$ cat src/rtl/rr_arb4_sel_if.sv
// Handshake bundle between the round-robin selector and its requesters/consumer.
// master = arbiter side (drives select/grant), slave = requester/consumer side.
interface rr_arb4_sel_if;
  logic [3:0] req;
  logic       ready;
  logic [1:0] sel;
  logic [3:0] grant;
  logic       valid;
  logic [3:0] hold_cnt;

  modport master (
    input  req,
    input  ready,
    output sel,
    output grant,
    output valid,
    output hold_cnt
  );

  modport slave (
    output req,
    output ready,
    input  sel,
    input  grant,
    input  valid,
    input  hold_cnt
  );
endinterface

$ cat src/rtl/rr_arb4_sel.sv
// Four-source round-robin selector for a downstream 4:1 mux, with a bounded
// tenure of MAX_HOLD transfers per grant. All outputs come straight from flops.
module rr_arb4_sel #(
  parameter int MAX_HOLD = 4
) (
  input  logic          clk,
  input  logic          rst,
  rr_arb4_sel_if.master bus
);

  typedef enum logic {
    IDLE  = 1'b0,
    GRANT = 1'b1
  } state_t;

  state_t     state_q, state_d;
  logic [1:0] sel_q, sel_d;
  logic [3:0] grant_q, grant_d;
  logic [3:0] hold_q, hold_d;
  logic       found;
  logic [1:0] winner;
  logic       xfer;
  logic       can_hold;

  // Search begins one past the last selection; the lowest offset is written
  // last so it wins. Offset 4 wraps back onto the last selection itself.
  function automatic logic [2:0] rr_pick(input logic [3:0] r, input logic [1:0] last);
    logic [2:0] res;
    logic [1:0] idx;
    res = 3'b000;
    for (int i = 3; i >= 0; i--) begin
      idx = last + 2'(i) + 2'd1;
      if (r[idx]) res = {1'b1, idx};
    end
    return res;
  endfunction

  function automatic logic [3:0] onehot(input logic [1:0] s);
    return 4'b0001 << s;
  endfunction

  always_comb begin
    {found, winner} = rr_pick(bus.req, sel_q);
  end

  assign xfer     = (state_q == GRANT) && bus.ready;
  assign can_hold = bus.req[sel_q] && (({1'b0, hold_q} + 5'd1) < 5'(MAX_HOLD));

  always_comb begin
    state_d = state_q;
    sel_d   = sel_q;
    grant_d = grant_q;
    hold_d  = hold_q;
    case (state_q)
      IDLE: begin
        grant_d = 4'b0000;
        hold_d  = 4'd0;
        if (found) begin
          state_d = GRANT;
          sel_d   = winner;
          grant_d = onehot(winner);
        end
      end
      GRANT: begin
        // Without a transfer the grant is frozen, whatever req does.
        if (xfer) begin
          if (can_hold) begin
            hold_d = hold_q + 4'd1;
          end else if (found) begin
            sel_d   = winner;
            grant_d = onehot(winner);
            hold_d  = 4'd0;
          end else begin
            state_d = IDLE;
            grant_d = 4'b0000;
            hold_d  = 4'd0;
          end
        end
      end
      default: begin
        state_d = IDLE;
        grant_d = 4'b0000;
        hold_d  = 4'd0;
      end
    endcase
  end

  // sel resets to 3 so that source 0 has first priority.
  always_ff @(posedge clk) begin
    if (rst) begin
      state_q <= IDLE;
      sel_q   <= 2'b11;
      grant_q <= 4'b0000;
      hold_q  <= 4'd0;
    end else begin
      state_q <= state_d;
      sel_q   <= sel_d;
      grant_q <= grant_d;
      hold_q  <= hold_d;
    end
  end

  assign bus.sel      = sel_q;
  assign bus.grant    = grant_q;
  assign bus.valid    = (state_q == GRANT);
  assign bus.hold_cnt = hold_q;

endmodule

$ cat src/flat_wrapper.sv
// flat-port wrapper written by rule: the top's interface ports become plain ports
module rr_arb4_sel_flat 
#(
  parameter int MAX_HOLD = 4
)
  (clk, rst, bus_req, bus_ready, bus_sel, bus_grant, bus_valid, bus_hold_cnt);
  rr_arb4_sel_if bus_i ();
  input  logic clk;
  input  logic rst;
  input wire logic [$bits(bus_i.req)-1:0] bus_req;
  input wire logic [$bits(bus_i.ready)-1:0] bus_ready;
  output wire logic [$bits(bus_i.sel)-1:0] bus_sel;
  output wire logic [$bits(bus_i.grant)-1:0] bus_grant;
  output wire logic [$bits(bus_i.valid)-1:0] bus_valid;
  output wire logic [$bits(bus_i.hold_cnt)-1:0] bus_hold_cnt;
  assign bus_i.req = bus_req;
  assign bus_i.ready = bus_ready;
  assign bus_sel = bus_i.sel;
  assign bus_grant = bus_i.grant;
  assign bus_valid = bus_i.valid;
  assign bus_hold_cnt = bus_i.hold_cnt;
  rr_arb4_sel #(.MAX_HOLD(MAX_HOLD)) u_core (.clk(clk), .rst(rst), .bus(bus_i));
endmodule
$ cat config.mk
export PLATFORM = ihp-sg13g2
export DESIGN_NAME = rr_arb4_sel_flat
export DESIGN_NICKNAME = d
export VERILOG_FILES = /design/src/rtl/rr_arb4_sel_if.sv /design/src/rtl/rr_arb4_sel.sv /design/src/flat_wrapper.sv
export SDC_FILE = /design/constraint.sdc
export NUM_CORES = 1
export LEC_CHECK = 0
export BUFFER_PORTS_ARGS = -buffer_cell sg13g2_buf_2
export CAP_MARGIN = 20
export CORE_AREA = 25 25 88 91
export CTS_CLUSTER_DIAMETER = 30
export CTS_CLUSTER_SIZE = 4
export DETAILED_ROUTE_END_ITERATION = 7
export DIE_AREA = 0 0 113 116
export SYNTH_ARGS = -nofsm -noshare
export SYNTH_HDL_FRONTEND = slang
export SYNTH_SLANG_ARGS = --single-unit
$ cat constraint.sdc
create_clock -name clk -period 2.7 [get_ports clk]
set_input_delay 0.135 -clock clk [delete_from_list [all_inputs] [get_ports clk]]
set_output_delay 0.135 -clock clk [all_outputs]
set_load 0.005 [all_outputs]
$ cat ihp-sg13g2_excerpts/config.mk
# From ihp-sg13g2/config.mk (excerpt)
# The design's config.mk overrides what is set with ?=.
export DONT_USE_CELLS += \
sg13g2_lgcp_1 \
sg13g2_sighold \
sg13g2_slgcp_1 \
sg13g2_dfrbp_2
export MIN_ROUTING_LAYER    ?= Metal2
export MAX_ROUTING_LAYER    ?= Metal5
$ cat ihp-sg13g2_excerpts/tech.lef
# From ihp-sg13g2/lef/sg13g2_tech.lef (excerpt)
LAYER Metal2
  TYPE ROUTING ;
  DIRECTION VERTICAL ;
  PITCH 0.48 ;
  WIDTH 0.20 ;
END Metal2
LAYER Metal3
  TYPE ROUTING ;
  DIRECTION HORIZONTAL ;
  PITCH 0.42 ;
  WIDTH 0.20 ;
END Metal3
LAYER Metal4
  TYPE ROUTING ;
  DIRECTION VERTICAL ;
  PITCH 0.48 ;
  WIDTH 0.20 ;
END Metal4
LAYER Metal5
  TYPE ROUTING ;
  DIRECTION HORIZONTAL ;
  PITCH 0.42 ;
  WIDTH 0.20 ;
END Metal5
# From ihp-sg13g2/lef/sg13g2_stdcell.lef (excerpt)
SITE CoreSite
  CLASS CORE ;
  SIZE 0.48 BY 3.78 ;
END CoreSite
$ cat ihp-sg13g2_excerpts/setRC.tcl
# From ihp-sg13g2/setRC.tcl (excerpt)
# Resistance in kohm and capacitance in pF, per um of wire. Final timing uses extracted values instead.
set_layer_rc -layer Metal2 -resistance 2.53519E-03 -capacitance 1.69121E-04
set_layer_rc -layer Metal3 -resistance 1.54329E-03 -capacitance 1.82832E-04
set_layer_rc -layer Metal4 -resistance 6.31424E-04 -capacitance 1.66454E-04
set_layer_rc -layer Metal5 -resistance 6.84051E-04 -capacitance 8.57431E-05
set_wire_rc -signal -resistance 2.07259E-03 -capacitance 1.73072E-04
set_wire_rc -clock -resistance 2.48603E-03 -capacitance 1.44812E-04
$ cat ihp-sg13g2_excerpts/cells.lib
/* Parts of the Liberty data used for synthesis and timing (excerpt, values as in the source).
   Cells: for some kinds of gate, the type with the most total area after synthesis of run 1. Some
   cells of the worst setup path after layout of run 1 are included. Delay tables are given for some
   arcs of that path, cut to the rows and columns near its slews and loads. Where several tables fit
   an arc's edges, the slowest sets its delay; tables that set no delay on this path are left out.
   Other cells, attributes and tables are omitted. */
/* ihp-sg13g2/lib/sg13g2_stdcell_typ_1p20V_25C.lib */
library (sg13g2_stdcell_typ_1p20V_25C) {
  delay_model : table_lookup;
  capacitive_load_unit (1,pf);
  leakage_power_unit : "1pW";
  time_unit : "1ns";
  voltage_unit : "1V";
  nom_temperature : 25;
  nom_voltage : 1.2;
  operating_conditions (sg13g2_stdcell_typ_1p20V_25C) {
    process : 1;
    temperature : 25;
    voltage : 1.2;
  }
  lu_table_template (TIMING_DELAY_7x7ds1) {
    variable_1 : input_net_transition;
    variable_2 : total_output_net_capacitance;
  }
  cell (sg13g2_a21oi_1) {
    area : 9.072;
    cell_leakage_power : 114.477;
    pin (Y) {
      direction : "output";
      function : "!((A1*A2)+B1)";
      max_capacitance : 0.3;
    }
    pin (A1) {
      direction : "input";
      capacitance : 0.00301392;
    }
    pin (A2) {
      direction : "input";
      capacitance : 0.00304949;
    }
    pin (B1) {
      direction : "input";
      capacitance : 0.00287829;
    }
  }
  cell (sg13g2_a21oi_2) {
    area : 14.5152;
    pin (Y) {
      direction : "output";
      function : "!((A1*A2)+B1)";
      max_capacitance : 0.6;
      timing () {
        related_pin : "A2";
        timing_sense : negative_unate;
        timing_type : combinational;
        cell_rise (TIMING_DELAY_7x7ds1) {
          index_1 ("0.0186, 0.0966");
          index_2 ("0.001, 0.0468, 0.078");
          values ( \
            "0.0509954, 0.185723, 0.276053", \
            "0.0785486, 0.218856, 0.309313" \
          );
        }
      }
    }
    pin (A1) {
      direction : "input";
      capacitance : 0.00581304;
    }
    pin (A2) {
      direction : "input";
      capacitance : 0.00608028;
    }
    pin (B1) {
      direction : "input";
      capacitance : 0.00564011;
    }
  }
  cell (sg13g2_buf_1) {
    area : 7.2576;
    pin (X) {
      direction : "output";
      function : "A";
      max_capacitance : 0.3;
      timing () {
        related_pin : "A";
        timing_sense : positive_unate;
        timing_type : combinational;
        cell_fall (TIMING_DELAY_7x7ds1) {
          index_1 ("0.0186, 0.0966");
          index_2 ("0.001, 0.0234");
          values ( \
            "0.0526983, 0.107891", \
            "0.0854813, 0.142136" \
          );
        }
      }
    }
    pin (A) {
      direction : "input";
      capacitance : 0.00226339;
    }
  }
  cell (sg13g2_dfrbpq_1) {
    area : 48.9888;
    cell_leakage_power : 510.516;
    pin (Q) {
      direction : "output";
      function : "IQ";
      max_capacitance : 0.3;
      timing () {
        related_pin : "CLK";
        timing_sense : non_unate;
        timing_type : rising_edge;
        cell_rise (TIMING_DELAY_7x7ds1) {
          index_1 ("0.0186, 0.0966");
          index_2 ("0.001, 0.0234, 0.039, 0.0648");
          values ( \
            "0.156312, 0.221556, 0.264872, 0.336742", \
            "0.193883, 0.259702, 0.303134, 0.374646" \
          );
        }
      }
    }
    pin (CLK) {
      direction : "input";
      capacitance : 0.00276968;
    }
    pin (D) {
      direction : "input";
      capacitance : 0.00141962;
    }
    pin (RESET_B) {
      direction : "input";
      capacitance : 0.00508666;
    }
    ff (IQ,IQN) {
      clear : "RESET_B'";
      clocked_on : "CLK";
      next_state : "D";
    }
  }
  cell (sg13g2_mux4_1) {
    area : 38.1024;
    cell_leakage_power : 464.975;
    pin (X) {
      direction : "output";
      function : "(A0*(!S0*!S1))+(A1*(S0*!S1))+(A2*(!S0*S1))+(A3*(S0*S1))";
      max_capacitance : 0.3;
      timing () {
        related_pin : "S0";
        timing_sense : negative_unate;
        timing_type : combinational;
        when : "(A2 * !A3 * S1)";
        cell_fall (TIMING_DELAY_7x7ds1) {
          index_1 ("0.0966, 0.174, 0.3294");
          index_2 ("0.001, 0.0234, 0.039");
          values ( \
            "0.234428, 0.315231, 0.355565", \
            "0.259685, 0.3404, 0.380296", \
            "0.296848, 0.377372, 0.417106" \
          );
        }
      }
    }
    pin (A0) {
      direction : "input";
      capacitance : 0.0027824;
    }
    pin (A1) {
      direction : "input";
      capacitance : 0.00275974;
    }
    pin (A2) {
      direction : "input";
      capacitance : 0.00278105;
    }
    pin (A3) {
      direction : "input";
      capacitance : 0.00284281;
    }
    pin (S0) {
      direction : "input";
      capacitance : 0.00824878;
    }
    pin (S1) {
      direction : "input";
      capacitance : 0.00501805;
    }
  }
  cell (sg13g2_nor2b_2) {
    area : 12.7008;
    pin (Y) {
      direction : "output";
      function : "!(A+!B_N)";
      max_capacitance : 0.6;
      timing () {
        related_pin : "A";
        timing_sense : negative_unate;
        timing_type : combinational;
        cell_fall (TIMING_DELAY_7x7ds1) {
          index_1 ("0.0186, 0.0966");
          index_2 ("0.001, 0.0468, 0.078");
          values ( \
            "0.0200522, 0.0762119, 0.112291", \
            "0.0392955, 0.122412, 0.161426" \
          );
        }
      }
    }
    pin (A) {
      direction : "input";
      capacitance : 0.00567165;
    }
    pin (B_N) {
      direction : "input";
      capacitance : 0.00268047;
    }
  }
  cell (sg13g2_o21ai_1) {
    area : 9.072;
    cell_leakage_power : 126.64;
    pin (Y) {
      direction : "output";
      function : "!((A1+A2)*B1)";
      max_capacitance : 0.3;
    }
    pin (A1) {
      direction : "input";
      capacitance : 0.00337155;
    }
    pin (A2) {
      direction : "input";
      capacitance : 0.0033406;
    }
    pin (B1) {
      direction : "input";
      capacitance : 0.00320963;
    }
  }
  cell (sg13g2_or4_1) {
    area : 14.5152;
    pin (X) {
      direction : "output";
      function : "(A+B+C+D)";
      max_capacitance : 0.3;
      timing () {
        related_pin : "A";
        timing_sense : positive_unate;
        timing_type : combinational;
        cell_fall (TIMING_DELAY_7x7ds1) {
          index_1 ("0.0186, 0.0966");
          index_2 ("0.001, 0.0234");
          values ( \
            "0.186325, 0.273292", \
            "0.21251, 0.299456" \
          );
        }
      }
    }
    pin (A) {
      direction : "input";
      capacitance : 0.00258785;
    }
    pin (B) {
      direction : "input";
      capacitance : 0.00249715;
    }
    pin (C) {
      direction : "input";
      capacitance : 0.00246439;
    }
    pin (D) {
      direction : "input";
      capacitance : 0.00238229;
    }
  }
}
Yosys cells after proc, flatten, opt, wreduce, memory -nomap -nowiden
Cells that the tools add are included.
{"block": "totals", "reg_bits": 11, "out_inout_bits": 11}
{"block": "classes", "shifts": 1, "n_lt_le_gt_ge": 6, "n_mux": 29, "n_addsub": 8, "bitwise": 1, "n_reduce_logical": 3, "eq_ne": 2}
{"op": "2-to-1 mux 4 bit", "n": 5}
{"op": "case mux 4 bit (2 select lines)", "n": 2}
{"op": "< comparator 2 x 3 -> 1 bit (second input constant)", "n": 5}
{"op": "2-to-1 mux 3 bit", "n": 4}
{"op": "binary-select mux 1 bit (select 2 bit)", "n": 5}
{"op": "adder 2 x 1 -> 2 bit (second input constant)", "n": 4}
{"op": "2-to-1 mux 1 bit", "n": 8}
{"op": "2-to-1 mux 2 bit", "n": 3}
{"op": "adder 4 x 1 -> 5 bit (second input constant)", "n": 1}
{"op": "< comparator 5 x 3 -> 1 bit (second input constant)", "n": 1}
{"op": "adder 2 bit (second input constant)", "n": 2}
{"op": "adder 4 x 1 -> 4 bit (second input constant)", "n": 1}
{"op": "inequality test 2 bit (second input constant)", "n": 2}
{"op": "case mux 2 bit (2 select lines)", "n": 1}
{"op": "left shift 1 x 2 -> 4 bit (first input constant)", "n": 1}
{"op": "logical AND 1 bit", "n": 2}
{"op": "case mux 1 bit (2 select lines)", "n": 1}
{"op": "AND reduction 2 bit", "n": 1}
{"op": "inverter 1 bit", "n": 1}

Depth between registers and ports, before layout
Gate-level depths: netlist of run 1.
{"block": "depth", "depth_word": 13, "depth_mapped": 5, "ltp_nobuf": 5}

Worst setup path before layout of run 1
No wires, ideal clock.
{"block": "synth_path", "kind": "reg2reg", "from": "register u_core.sel_q[1] (netlist: u_core.bus.sel[1])", "to": "register u_core.grant_q[0] (netlist: u_core.bus.grant[0])", "arrival_ns": 0.942, "stages_incl_launch_ff": 6, "setup_time_ns": 0.121, "slack_ns": 1.638, "path_buffers": 0, "t_required_ns": 2.579, "period_less_slack_ns": 1.062, "cell_sequence": "dfrbpq_1 -> mux4_1 -> a21oi_2 -> nor2b_2 -> or4_1 -> a21oi_2"}
{"block": "synth_via", "elab_chain_len": 13}
{"element": "start, declared", "line": "rr_arb4_sel.sv:17", "source": "logic [1:0] sel_q, sel_d;"}
{"element": "start signal, assigned", "line": "rr_arb4_sel.sv:97", "source": "sel_q <= sel_d;"}
{"element": "adder 2 bit", "line": "rr_arb4_sel.sv:32", "source": "idx = last + 2'(i) + 2'd1;"}
{"element": "adder 2 x 1 -> 2 bit", "line": "rr_arb4_sel.sv:32"}
{"element": "binary-select mux 1 bit (select 2 bit)", "line": "rr_arb4_sel.sv:33", "source": "if (r[idx]) res = {1'b1, idx};"}
{"element": "2-to-1 mux 1 bit (not written as such)", "line": "rr_arb4_sel.sv:33"}
{"element": "2-to-1 mux 3 bit (4 in series)", "line": "rr_arb4_sel.sv:33"}
{"element": "left shift 1 x 2 -> 4 bit", "line": "rr_arb4_sel.sv:39", "source": "return 4'b0001 << s;"}
{"element": "2-to-1 mux 4 bit", "line": "rr_arb4_sel.sv:58, rr_arb4_sel.sv:69"}
{"element": "2-to-1 mux 4 bit", "line": "rr_arb4_sel.sv:67", "source": "if (can_hold) begin"}
{"element": "2-to-1 mux 4 bit", "line": "rr_arb4_sel.sv:66", "source": "if (xfer) begin"}
{"element": "case mux 4 bit (2 select lines)", "line": "rr_arb4_sel.sv:54", "source": "case (state_q)"}
{"element": "end signal, assigned", "line": "rr_arb4_sel.sv:98", "source": "grant_q <= grant_d;"}
{"element": "end, declared", "line": "rr_arb4_sel.sv:18", "source": "logic [3:0] grant_q, grant_d;"}
Several ways; a longest one is shown, not always the timed one. The select of a mux whose other input is x is not followed.
A chain may end at the register's enable or synchronous reset.

Worst setup path after layout of run 1
Ends and elaborated chain as after synthesis.

The excerpt's cells in the synthesized netlist of run 1
{"cell_type": "dfrbpq_1", "n": 9, "total_area_um2": 440.9}
{"cell_type": "a21oi_1", "n": 6, "total_area_um2": 54.4}
{"cell_type": "o21ai_1", "n": 5, "total_area_um2": 45.4}
{"cell_type": "mux4_1", "n": 1, "total_area_um2": 38.1}
{"cell_type": "a21oi_2", "n": 2, "total_area_um2": 29.0}
{"cell_type": "buf_1", "n": 2, "total_area_um2": 14.5}
{"cell_type": "or4_1", "n": 1, "total_area_um2": 14.5}
{"cell_type": "nor2b_2", "n": 1, "total_area_um2": 12.7}
{"cell_type": "types not in the excerpt (18)", "n": 33, "total_area_um2": 315.7}
{"cell_type": "total", "n": 60, "total_area_um2": 965.3}

Worst setup path after layout of run 1, arc by arc
Extracted parasitics: loads include the wires, and delays are computed at the effective capacitance, not at the whole load.
{"block": "layout_path_start", "kind": "reg2reg", "launch_clk_at_ns": 0.1598}
{"cell_type": "dfrbpq_1", "pins": "CLK to Q", "edges": "rise to rise", "input_wire_delay_ns": 0.0000, "input_transition_ns": 0.0586, "load_cap_pF": 0.0375, "arc_delay_ns": 0.2799}
{"cell_type": "mux4_1", "pins": "S0 to X", "edges": "rise to fall", "input_wire_delay_ns": 0.0004, "input_transition_ns": 0.1570, "load_cap_pF": 0.0071, "arc_delay_ns": 0.2762}
{"cell_type": "a21oi_2", "pins": "A2 to Y", "edges": "fall to rise", "input_wire_delay_ns": 0.0000, "input_transition_ns": 0.0505, "load_cap_pF": 0.0090, "arc_delay_ns": 0.0862}
{"cell_type": "nor2b_2", "pins": "A to Y", "edges": "rise to fall", "input_wire_delay_ns": 0.0000, "input_transition_ns": 0.0635, "load_cap_pF": 0.0136, "arc_delay_ns": 0.0508}
{"cell_type": "buf_1", "pins": "A to X", "edges": "fall to fall", "input_wire_delay_ns": 0.0001, "input_transition_ns": 0.0383, "load_cap_pF": 0.0229, "arc_delay_ns": 0.1151}
{"cell_type": "or4_1", "pins": "A to X", "edges": "fall to fall", "input_wire_delay_ns": 0.0001, "input_transition_ns": 0.0780, "load_cap_pF": 0.0062, "arc_delay_ns": 0.2264}
{"cell_type": "a21oi_2", "pins": "A2 to Y", "edges": "fall to rise", "input_wire_delay_ns": 0.0000, "input_transition_ns": 0.0514, "load_cap_pF": 0.0026, "arc_delay_ns": 0.0675}
{"block": "layout_capture", "arrival_ns": 1.2627, "t_required_ns": 2.7434, "slack_ns": 1.4807}

==> out/qor.tcl, run 1 <==
set qor(place_congestion) 0.493
set qor(startpoint_type) {flip-flop}
set qor(h-tree-depth) 1
set qor(global_route.usage.metal2) 0.0566
set qor(clkTransAtPathRegs_ps) 60
set qor(leakage_nw) 178
set qor(die_area_um2) 13100
set qor(ys.warnings.count) 1
set qor(grt-ovfl-total) 0
set qor(grt_use_metal3) 0.0347
set qor(arrival_ps) 1260
set qor(setup_total_negative_slack_ps) 0
set qor(io-pin-count) 18
set qor(cts_tree) {built}
set qor(diode_insertion_count_for_antenna_repair) 0
set qor(cp_peak_stage_delay_ps) 280
set qor(viasPerCell) 5.52
set qor(finish.cell_count_without_fillers) 88
set qor(final_core_area_utilization) 0.299
set qor(number_of_global_route_vias_before_repair) 494
set qor(critical_path.endpoint_type) {flip-flop}
set qor(post_cts.repair.setup_buffers) 0
set qor(global_route_wire_length_before_repair_um) 3100
set qor(grt_busiest_layer) {Metal2}
set qor(layout_min_cycle_time_ps) 1220
set qor(holdCritPathClass) {in2reg}
set qor(layout_worst_path_cycle_share) 0.452
set qor(worst_slew_pin_slew_ps) 457
set qor(run_status) {completed}
set qor(metal3_wirelength_um) 784
set qor(die_w_um) 113
set qor(synth_area_leader_cell) {sg13g2_dfrbpq_1}
set qor(cts.sinks) 9
set qor(critPathRequiredTime_ps) 2740
set qor(routed-wl-metal4_um) 38
set qor(fanout_violations) 0
set qor(clk-insertion-delay-late_ps) 160
set qor(nets) 96
set qor(avgRoutedWirePerCell_um) 21.7
set qor(portbufs) 15
set qor(flow.area_growth_from_synthesis_pct) 24.2
set qor(placedCellCount) 84
set qor(all_layer_global_routing_usage) 0.0223
set qor(wl_metal2_um) 1090
set qor(area_occupied_by_multi_input_gates_um2) 483
set qor(syn_area_per_cell_um2) 16.1
set qor(rsz0062_at_grt) {false}
set qor(globalRoutemetal4Util) 0
set qor(post-route-worst-setup-slack_ps) 1480
set qor(n_fill_cell) 282
set qor(slew_viol_final) 0
set qor(critical_path.slowest_cell) {sg13g2_dfrbpq_1}
set qor(synth_top_flop_cell) {sg13g2_dfrbpq_1}
set qor(timing.final.hold_violations) 0
set qor(cts_hold_buf) 0
set qor(core_area_um2) 4010
set qor(fmax_mhz) 820
set qor(proportion_of_layout_cells_with_a_drive_suffix_above_1) 0.273
set qor(crit_path_cell_trace) {mux4_1 > a21oi_2 > nor2b_2 > buf_1 > or4_1 > a21oi_2}
set qor(synthesis.instances) 60
set qor(cts_resized) 0
set qor(setup.worst_path.class) {reg2reg}
set qor(tap_cells) 0
set qor(power_density_nw_per_um2) 251
set qor(post_synth_instance_area_um2) 965
set qor(tritoncts.num_buffers) 3
set qor(maximum_net_fanout_on_the_critical_path) 8
set qor(yosysTopAreaCellShare) 0.457
set qor(setup_slack_at_placement_ps) 1500
set qor(grt_antenna_before_repair) 0
set qor(synth_seq_area_share) 0.457
set qor(max-cap-violations) 0
set qor(fp-row-count) 17
set qor(detailroute.via_count) 486
set qor(route.detailed.drc) 0
set qor(dominant_cells_by_area_after_synthesis) {sg13g2_dfrbpq_1 46%, sg13g2_a21oi_1 5.6%, sg13g2_o21ai_1 4.7%}
set qor(power.ir.vdd_worst_v) 0.00193
set qor(dr.first_iter.drc_count) 88
set qor(timing.critical_path.mode_cell) {sg13g2_a21oi_2}
set qor(skew_ps) 1.32
set qor(grt_start_max_net_pins) 9
set qor(flip_flop_and_latch_count_after_synthesis) 9
set qor(dp_hpwl_um) 1630
set qor(die_height_um) 116
set qor(setup-violations-final) 0
set qor(initial_standard_cell_utilization_of_the_core) 0.241
set qor(clock_path_buffers) 2
set qor(drt-pass1-iter-count) 4
set qor(routed_wl_um) 1910
set qor(seqCellArea_um2) 441
set qor(cts.root.buffer_cell) {sg13g2_buf_2}
set qor(ant_nets) 0
set qor(timing.max_slew.rel_slack) 0.818
set qor(synth_cell_type_count) 26
==> cell type report <==
| cell class | instances | area share |
|---|---|---|
| inverters | 2 | 0.0106 |
| tie cells | 11 | 0.0666 |
| clock buffers | 3 | 0.0227 |
| clock inverters | 1 | 0.00454 |
| repair buffers | 17 | 0.126 |
| flip-flops and latches | 9 | 0.368 |
| multi-input cells | 45 | 0.402 |
==> worst max-delay path, delay by kind of cell, from the launching register on <==
kind,cells,cell delay (ps)
mux,1,280
compound gates,2,160
simple gates,2,280
flops,1,280
buf+inv,1,120
==> cells in the final DEF, fill, tap and decap left out, drive strengths merged <==
cell    instances
tielo           2
inv             3
nand3b          2
or4             1
mux4            1
buf            20
nor4            1
tiehi           9
nor2            3
nand2           6
nor2b           3
nor3            2
o21ai           5
xnor2           1
dfrbpq          9
a21o            3
nand2b          3
nand3           3
or3             2
or2             1
a21oi           8
==> sequential cells by signal, indices dropped and copies added (netlist names) <==
name                 cells
u_core.bus.grant         4
u_core.bus.hold_cnt      2
u_core.bus.sel           2
u_core.bus.valid         1
==> report_power, final <==
group | switching (mW) | total [mW] | internal (mW)
registers | 0.00678 | 0.197 | 0.190
clock network | 0.0308 | 0.0542 | 0.0232
logic | 0.0241 | 0.0505 | 0.0264
total | 0.0617 | 0.301 | 0.240
==> kinds of logic (layout without fill, tap and decap cells) <==
logic type,Yosys count,in the layout,share of synthesized area
XOR/XNOR,1,1,0.0150
AND/OR/NAND/NOR,27,27,0.273
flip-flops,9,9,0.457
multiplexers,1,1,0.0395
AO/OA/AOI/OAI,16,16,0.173
other,2,11,0.0150
buffers and inverters,4,23,0.0282
==> metrics by stage <==
step | power, mW | area, µm² | hold slack [ps]
floorplan | 0.230 | 1030 | 185
global placement | 0.250 | 1170 | 277
detailed placement | 0.251 | 1170 | 276
CTS | 0.305 | 1200 | 103
global route | 0.319 | 1200 | 96.4
finish | 0.301 | 1200 | 105
==> routing by layer <==
layer / vias up / share of wire
Metal2: 212 / 0.57
Metal5: - / 0
Metal4: 0 / 0.020
Metal3: 13 / 0.41
Metal1: 261 / -
==> synth_stat cells, drive strengths merged (2+ instances only) <==
cell / n
nand2b: 3
dfrbpq: 9
a21o: 3
nor2: 3
nand3b: 2
buf: 2
nand3: 3
nand2: 6
o21ai: 5
or3: 2
inv: 2
nor2b: 3
nor3: 2
a21oi: 8
==> path summary, 6_finish.rpt <==
path	startpoint	end	slack, ps	cells after the start
setup / recovery	u_core.bus.sel[1]	u_core.bus.grant[0]	1480	6
hold / removal	rst	u_core.bus.grant[1]	100	2
setup reg to reg	u_core.bus.sel[1]	u_core.bus.grant[0]	1480	6
hold reg to reg	u_core.bus.grant[1]	u_core.bus.grant[1]	300	2
Power figures use the tool's default switching activity.
==> run 2, diff against run 1 <==
- ABC_AREA: default -> 1
- clock period: 2.7 -> 1.1 ns (I/O delays scaled with it)
==> out/qor.tcl, run 2 <==
set qor(critPathRequiredTime_ps) 1140
set qor(dr.first_iter.drc_count) 55
set qor(number_of_global_route_vias_before_repair) 671
set qor(avgRoutedWirePerCell_um) 16.9
set qor(synth_top_flop_cell) {sg13g2_dfrbpq_1}
set qor(synth_cell_type_count) 19
set qor(timing.final.hold_violations) 0
set qor(mostFrequentLayoutCells) {23 x sg13g2_nand2_1, 19 x sg13g2_buf_2, 18 x sg13g2_nand2_2}
set qor(cp.buffers_inverters) 2
set qor(worst_r2r_startpoint) {u_core.bus.sel[0]}
set qor(final_common_cell) {sg13g2_nand2_1}
set qor(reg_to_reg_setup_timing_slack_ps) 20
set qor(core_area_um2) 4010
set qor(tritoncts.num_buffers) 3
set qor(setup-violations-final) 0
set qor(nets) 141
set qor(route.detailed.drc) 0
set qor(synthesis.instances) 104
set qor(flow.area_growth_from_synthesis_pct) 20.9
set qor(drt-pass1-iter-count) 3
set qor(post_cts.repair.setup_buffers) 0
set qor(reg2reg_depth) 10
set qor(setup.worst_path.end) {u_core.bus.grant[1]}
set qor(dominant_cells_by_area_after_synthesis) {sg13g2_dfrbpq_1 35%, sg13g2_nand2_1 17%, sg13g2_nand2_2 9.6%}
set qor(yosys.cell_count.top_type) {sg13g2_nand2_1}
set qor(clkTransAtPathRegs_ps) 60
set qor(yosysTopAreaCellShare) 0.352
set qor(arrival_ps) 1120
set qor(cp_peak_stage_delay_ps) 220
set qor(worstSetupStartpoint) {u_core.bus.sel[0]}
set qor(critical_path.slowest_cell) {sg13g2_dfrbpq_2}
set qor(io-pin-count) 18
set qor(power_density_nw_per_um2) 968
set qor(holdCritPathClass) {in2reg}
set qor(post_dp_cell_area_um2) 1430
set qor(finish.cell_count_without_fillers) 133
set qor(setup.worst_path.class) {reg2reg}
set qor(die_height_um) 116
set qor(setup_total_negative_slack_ps) 0
set qor(routed_wl_um) 2250
set qor(tap_cells) 0
set qor(portbufs) 15
set qor(clock_path_buffers) 2
set qor(detailroute.via_count) 635
set qor(flip_flop_and_latch_count_after_synthesis) 9
set qor(post-route-worst-setup-slack_ps) 18.3
set qor(place_congestion) 0.491
set qor(global_route_wire_length_before_repair_um) 3640
set qor(ant_nets) 0
set qor(run_status) {completed}
set qor(startpoint_type) {flip-flop}
set qor(largest_register_ffs) 4
set qor(path_delay_family) {simple AND/OR/NAND/NOR gates}
set qor(grt_start_max_net_pins) 6
set qor(proportion_of_layout_cells_with_a_drive_suffix_above_1) 0.361
set qor(worst_r2r_endpoint) {u_core.bus.grant[1]}
set qor(fmax_mhz) 924
set qor(cts_tree) {built}
set qor(post_synth_instance_area_um2) 1250
set qor(power.ir.vdd_worst_v) 0.0186
set qor(die_w_um) 113
set qor(viasPerCell) 4.77
set qor(dp_hpwl_um) 1910
set qor(layout_worst_path_cycle_share) 0.983
set qor(timing.max_slew.rel_slack) 0.925
set qor(stdcell_area_um2) 1510
set qor(layout_min_cycle_time_ps) 1080
set qor(crit_path_cell_trace) {buf_8 > xnor2_1 > nand2_2 > nand2_2 > nand2_2 > nand3_1 > nand2_2 > inv_2 > nand2_2 > nand2_2}
set qor(synth.top_cells.by_count) {30 x sg13g2_nand2_1, 12 x sg13g2_inv_1, 11 x sg13g2_nand2_2, 9 x sg13g2_dfrbpq_1, 9 x sg13g2_nor2_1}
set qor(cts.root.buffer_cell) {sg13g2_buf_2}
set qor(skew_ps) 4.59
set qor(timing.critical_path.depth) 10
set qor(leakage_nw) 161
set qor(fin_worst_hold_slack_ps) 50.7
set qor(h-tree-depth) 1
set qor(slew_viol_final) 0
set qor(fanout_violations) 0
set qor(grt_antenna_before_repair) 0
set qor(rsz0062_at_grt) {true}
set qor(worst_slew_pin_slew_ps) 188
set qor(critical_path.endpoint_type) {flip-flop}
set qor(synth_seq_area_share) 0.352
set qor(cts_hold_buf) 0
set qor(placedCellCount) 129
set qor(die_area_um2) 13100
set qor(cts.sinks) 9
set qor(clk-insertion-delay-late_ps) 160
set qor(max-cap-violations) 0
set qor(fp-row-count) 17
set qor(synth_area_leader_cell) {sg13g2_dfrbpq_1}
set qor(grt-ovfl-total) 0
set qor(timing.critical_path.mode_cell) {sg13g2_nand2_2}
set qor(ys.warnings.count) 1
set qor(initial_standard_cell_utilization_of_the_core) 0.312
set qor(setup_slack_at_placement_ps) 21.7
set qor(maximum_net_fanout_on_the_critical_path) 5
set qor(syn_area_per_cell_um2) 12.0
set qor(all_layer_global_routing_usage) 0.0247
set qor(diode_insertion_count_for_antenna_repair) 0
## run 2: cell count changes after synthesis, moves of 3 or more
cell / previous run / this run
sg13g2_nand2_1: 5 / 30
sg13g2_inv_1: 1 / 12
sg13g2_nand2_2: 1 / 11
sg13g2_nor2_1: 3 / 9
sg13g2_nor2_2: 0 / 4
sg13g2_a21o_1: 3 / 0
## run 2: worst min-delay path by stage
| stage | start | endpoint | slack (ps) | depth (start not counted) |
|---|---|---|---|---|
| 6_report | rst | u_core.bus.valid | 50 | 2 |
| 5_1_grt | rst | u_core.bus.valid | 40 | 2 |
| 4_1_cts | rst | u_core.bus.valid | 50 | 2 |
| 3_5_place_dp | rst | u_core.bus.valid | 220 | 2 |
| 3_3_place_gp | rst | u_core.bus.valid | 220 | 2 |
| 2_1_floorplan | rst | u_core.bus.valid | 110 | 1 |
## run 2: repair_timing
item                                   4_1_cts  5_1_grt
pin swaps                                    0        6
gates resized for setup                      1       12
setup endpoints to repair                    2        8
endpoints found under the hold margin        0        0
## run 2: layout make-up
type / instances / area (µm²)
Clock buffer: 3 / 27.2
Clock inverter: 1 / 5.44
Fill cell: 268 / 2500
Inverter: 14 / 79.8
Multi-Input combinational cell: 76 / 695
Sequential cell: 9 / 443
Tie cell: 11 / 79.8
Timing Repair Buffer: 19 / 183
## run 2: cell families after synthesis
group | count (synthesis) | synth area share
AO/OA/AOI/OAI | 11 | 0.0797
flip-flops | 9 | 0.352
buffers and inverters | 17 | 0.112
AND/OR/NAND/NOR | 63 | 0.422
XOR/XNOR | 2 | 0.0232
other | 2 | 0.0116
## run 2: metrics by stage
step	power, mW	util
after floorplan	1.12	-
after CTS	1.39	0.364
after detailed placement	1.26	0.356
after global routing	1.59	0.377
final	1.46	0.377
after global placement	1.25	0.356
## run 2: metal layers
metal	vias up	GRT usage	wire length, µm
Metal5	-	0	0
Metal4	0	0	10
Metal3	2	0.0431	1030
Metal2	268	0.0570	1210
Metal1	365	-	-
## run 2: power by group
part	internal [mW]	total, mW	switching, mW
Clock	0.0569	0.128	0.0707
Sequential	0.558	0.600	0.0427
Combinational	0.299	0.736	0.437
==> run 3, diff against run 2 <==
- PLACE_DENSITY: default -> 0.53
==> out/qor.tcl, run 3 (synthesized netlist as in run 2, its figures left out) <==
set qor(global_route_wire_length_before_repair_um) 3600
set qor(number_of_global_route_vias_before_repair) 650
set qor(cts.root.buffer_cell) {sg13g2_buf_2}
set qor(cp_peak_stage_delay_ps) 220
set qor(maximum_net_fanout_on_the_critical_path) 4
set qor(fanout_violations) 0
set qor(die_height_um) 116
set qor(fp-row-count) 17
set qor(cts.sinks) 9
set qor(clock_path_buffers) 2
set qor(wl_metal2_um) 1440
set qor(layout_worst_path_cycle_share) 0.978
set qor(io-pin-count) 18
set qor(initial_standard_cell_utilization_of_the_core) 0.312
set qor(viasPerCell) 4.79
set qor(power.ir.vdd_worst_v) 0.00817
set qor(grt_start_max_net_pins) 8
set qor(fin_worst_hold_slack_ps) 37.1
set qor(path_delay_family) {simple AND/OR/NAND/NOR gates}
set qor(reg_to_reg_setup_timing_slack_ps) 20
set qor(route.detailed.drc) 0
set qor(cts_tree) {built}
set qor(clkTransAtPathRegs_ps) 60
set qor(arrival_ps) 1130
set qor(critical_path.endpoint_type) {flip-flop}
set qor(slew_viol_final) 0
set qor(setup-violations-final) 0
set qor(grt_antenna_before_repair) 0
set qor(core_area_um2) 4010
set qor(routed-wl-metal4_um) 21
set qor(tap_cells) 0
set qor(setup.worst_path.class) {reg2reg}
set qor(cp.buffers_inverters) 3
set qor(fmax_mhz) 929
set qor(skew_ps) 9.20
set qor(leakage_nw) 157
set qor(holdCritPathClass) {in2reg}
set qor(worstSetupStartpoint) {u_core.bus.sel[0]}
set qor(power_density_nw_per_um2) 981
set qor(rsz0062_at_grt) {true}
set qor(startpoint_type) {flip-flop}
set qor(routed_wl_um) 2390
set qor(proportion_of_layout_cells_with_a_drive_suffix_above_1) 0.396
set qor(setup.worst_path.end) {u_core.bus.grant[3]}
set qor(avgRoutedWirePerCell_um) 17.8
set qor(grt-ovfl-total) 0
set qor(worst_r2r_endpoint) {u_core.bus.grant[3]}
set qor(tritoncts.num_buffers) 3
set qor(run_status) {completed}
set qor(worst_r2r_startpoint) {u_core.bus.sel[0]}
set qor(timing.max_slew.rel_slack) 0.942
set qor(place_congestion) 0.485
set qor(mostFrequentLayoutCells) {21 x sg13g2_nand2_1, 20 x sg13g2_nand2_2, 19 x sg13g2_buf_2}
set qor(drt-pass1-iter-count) 3
set qor(dp_hpwl_um) 1990
set qor(nets) 142
set qor(critPathRequiredTime_ps) 1150
set qor(metal3_wirelength_um) 933
set qor(detailroute.via_count) 642
set qor(layout_min_cycle_time_ps) 1080
set qor(crit_path_cell_trace) {buf_8 > xor2_1 > buf_1 > nand2_2 > nand2_2 > nand2_2 > nand2_1 > nand2_2 > nand2_2 > inv_2 > nand2_2 > nand2_2}
set qor(max-cap-violations) 0
set qor(portbufs) 15
set qor(clk-insertion-delay-late_ps) 160
set qor(reg2reg_depth) 12
set qor(final_common_cell) {sg13g2_nand2_1}
set qor(die_w_um) 113
set qor(timing.critical_path.mode_cell) {sg13g2_nand2_2}
set qor(timing.critical_path.depth) 12
set qor(setup_total_negative_slack_ps) 0
set qor(largest_register_ffs) 4
set qor(all_layer_global_routing_usage) 0.0253
set qor(diode_insertion_count_for_antenna_repair) 0
set qor(worst_slew_pin_slew_ps) 144
set qor(h-tree-depth) 1
set qor(flow.area_growth_from_synthesis_pct) 23.5
set qor(dr.first_iter.drc_count) 32
set qor(critical_path.slowest_cell) {sg13g2_dfrbpq_2}
set qor(ant_nets) 0
set qor(timing.final.hold_violations) 0
set qor(die_area_um2) 13100
run 3: cell count changes in the layout (fill, tap and decap cells not counted), sizes merged:
| cell | before | now |
|---|---|---|
| buf | 22 | 23 |
run 3: worst min-delay path by stage:
stage               startpoint                to  cells after the start
floorplan                  rst  u_core.bus.valid                      1
global placement           rst  u_core.bus.valid                      2
detailed placement         rst  u_core.bus.valid                      2
CTS                        rst  u_core.bus.valid                      2
global route               rst  u_core.bus.valid                      2
finish                     rst  u_core.bus.valid                      2
run 3: what timing repair did:
action,in CTS,in global routing
setup buffers,1,0
pin swaps,1,6
gates resized for setup,2,15
endpoints found under the setup margin,2,8
hold buffers,0,0
run 3: per-layer routing:
layer | GRT usage | part of all wire
Metal5 | 0 | 0
Metal4 | 0 | 0.0088
Metal3 | 0.0386 | 0.39
Metal2 | 0.0650 | 0.60
run 3: final cells by class:
type	instances	area, µm²
clock buffers	3	27.2
tie cells	11	79.8
repair buffers	20	207
multi-input cells	76	700
clock inverters	1	5.44
flip-flops and latches	9	445
fillers	284	2460
inverters	14	81.6
run 3: report_power, final:
group	internal [mW]	total, mW	switching [mW]
clock	0.0571	0.134	0.0772
sequential	0.560	0.604	0.0448
combinational	0.329	0.778	0.450
total	0.945	1.52	0.572
run 3: through the flow:
| step | cell area [µm²] | util | worst slack [ps] | total power, mW | std cells |
|---|---|---|---|---|---|
| global route | 1550 | 0.386 | -67.2 | 1.64 | 134 |
| global placement | 1440 | 0.359 | 39.4 | 1.27 | 129 |
| CTS | 1490 | 0.371 | 0.291 | 1.44 | 134 |
| floorplan | 1320 | - | 116 | 1.12 | 113 |
| finish | 1550 | 0.386 | 23.8 | 1.52 | 134 |
| detailed placement | 1440 | 0.359 | -18.1 | 1.28 | 129 |
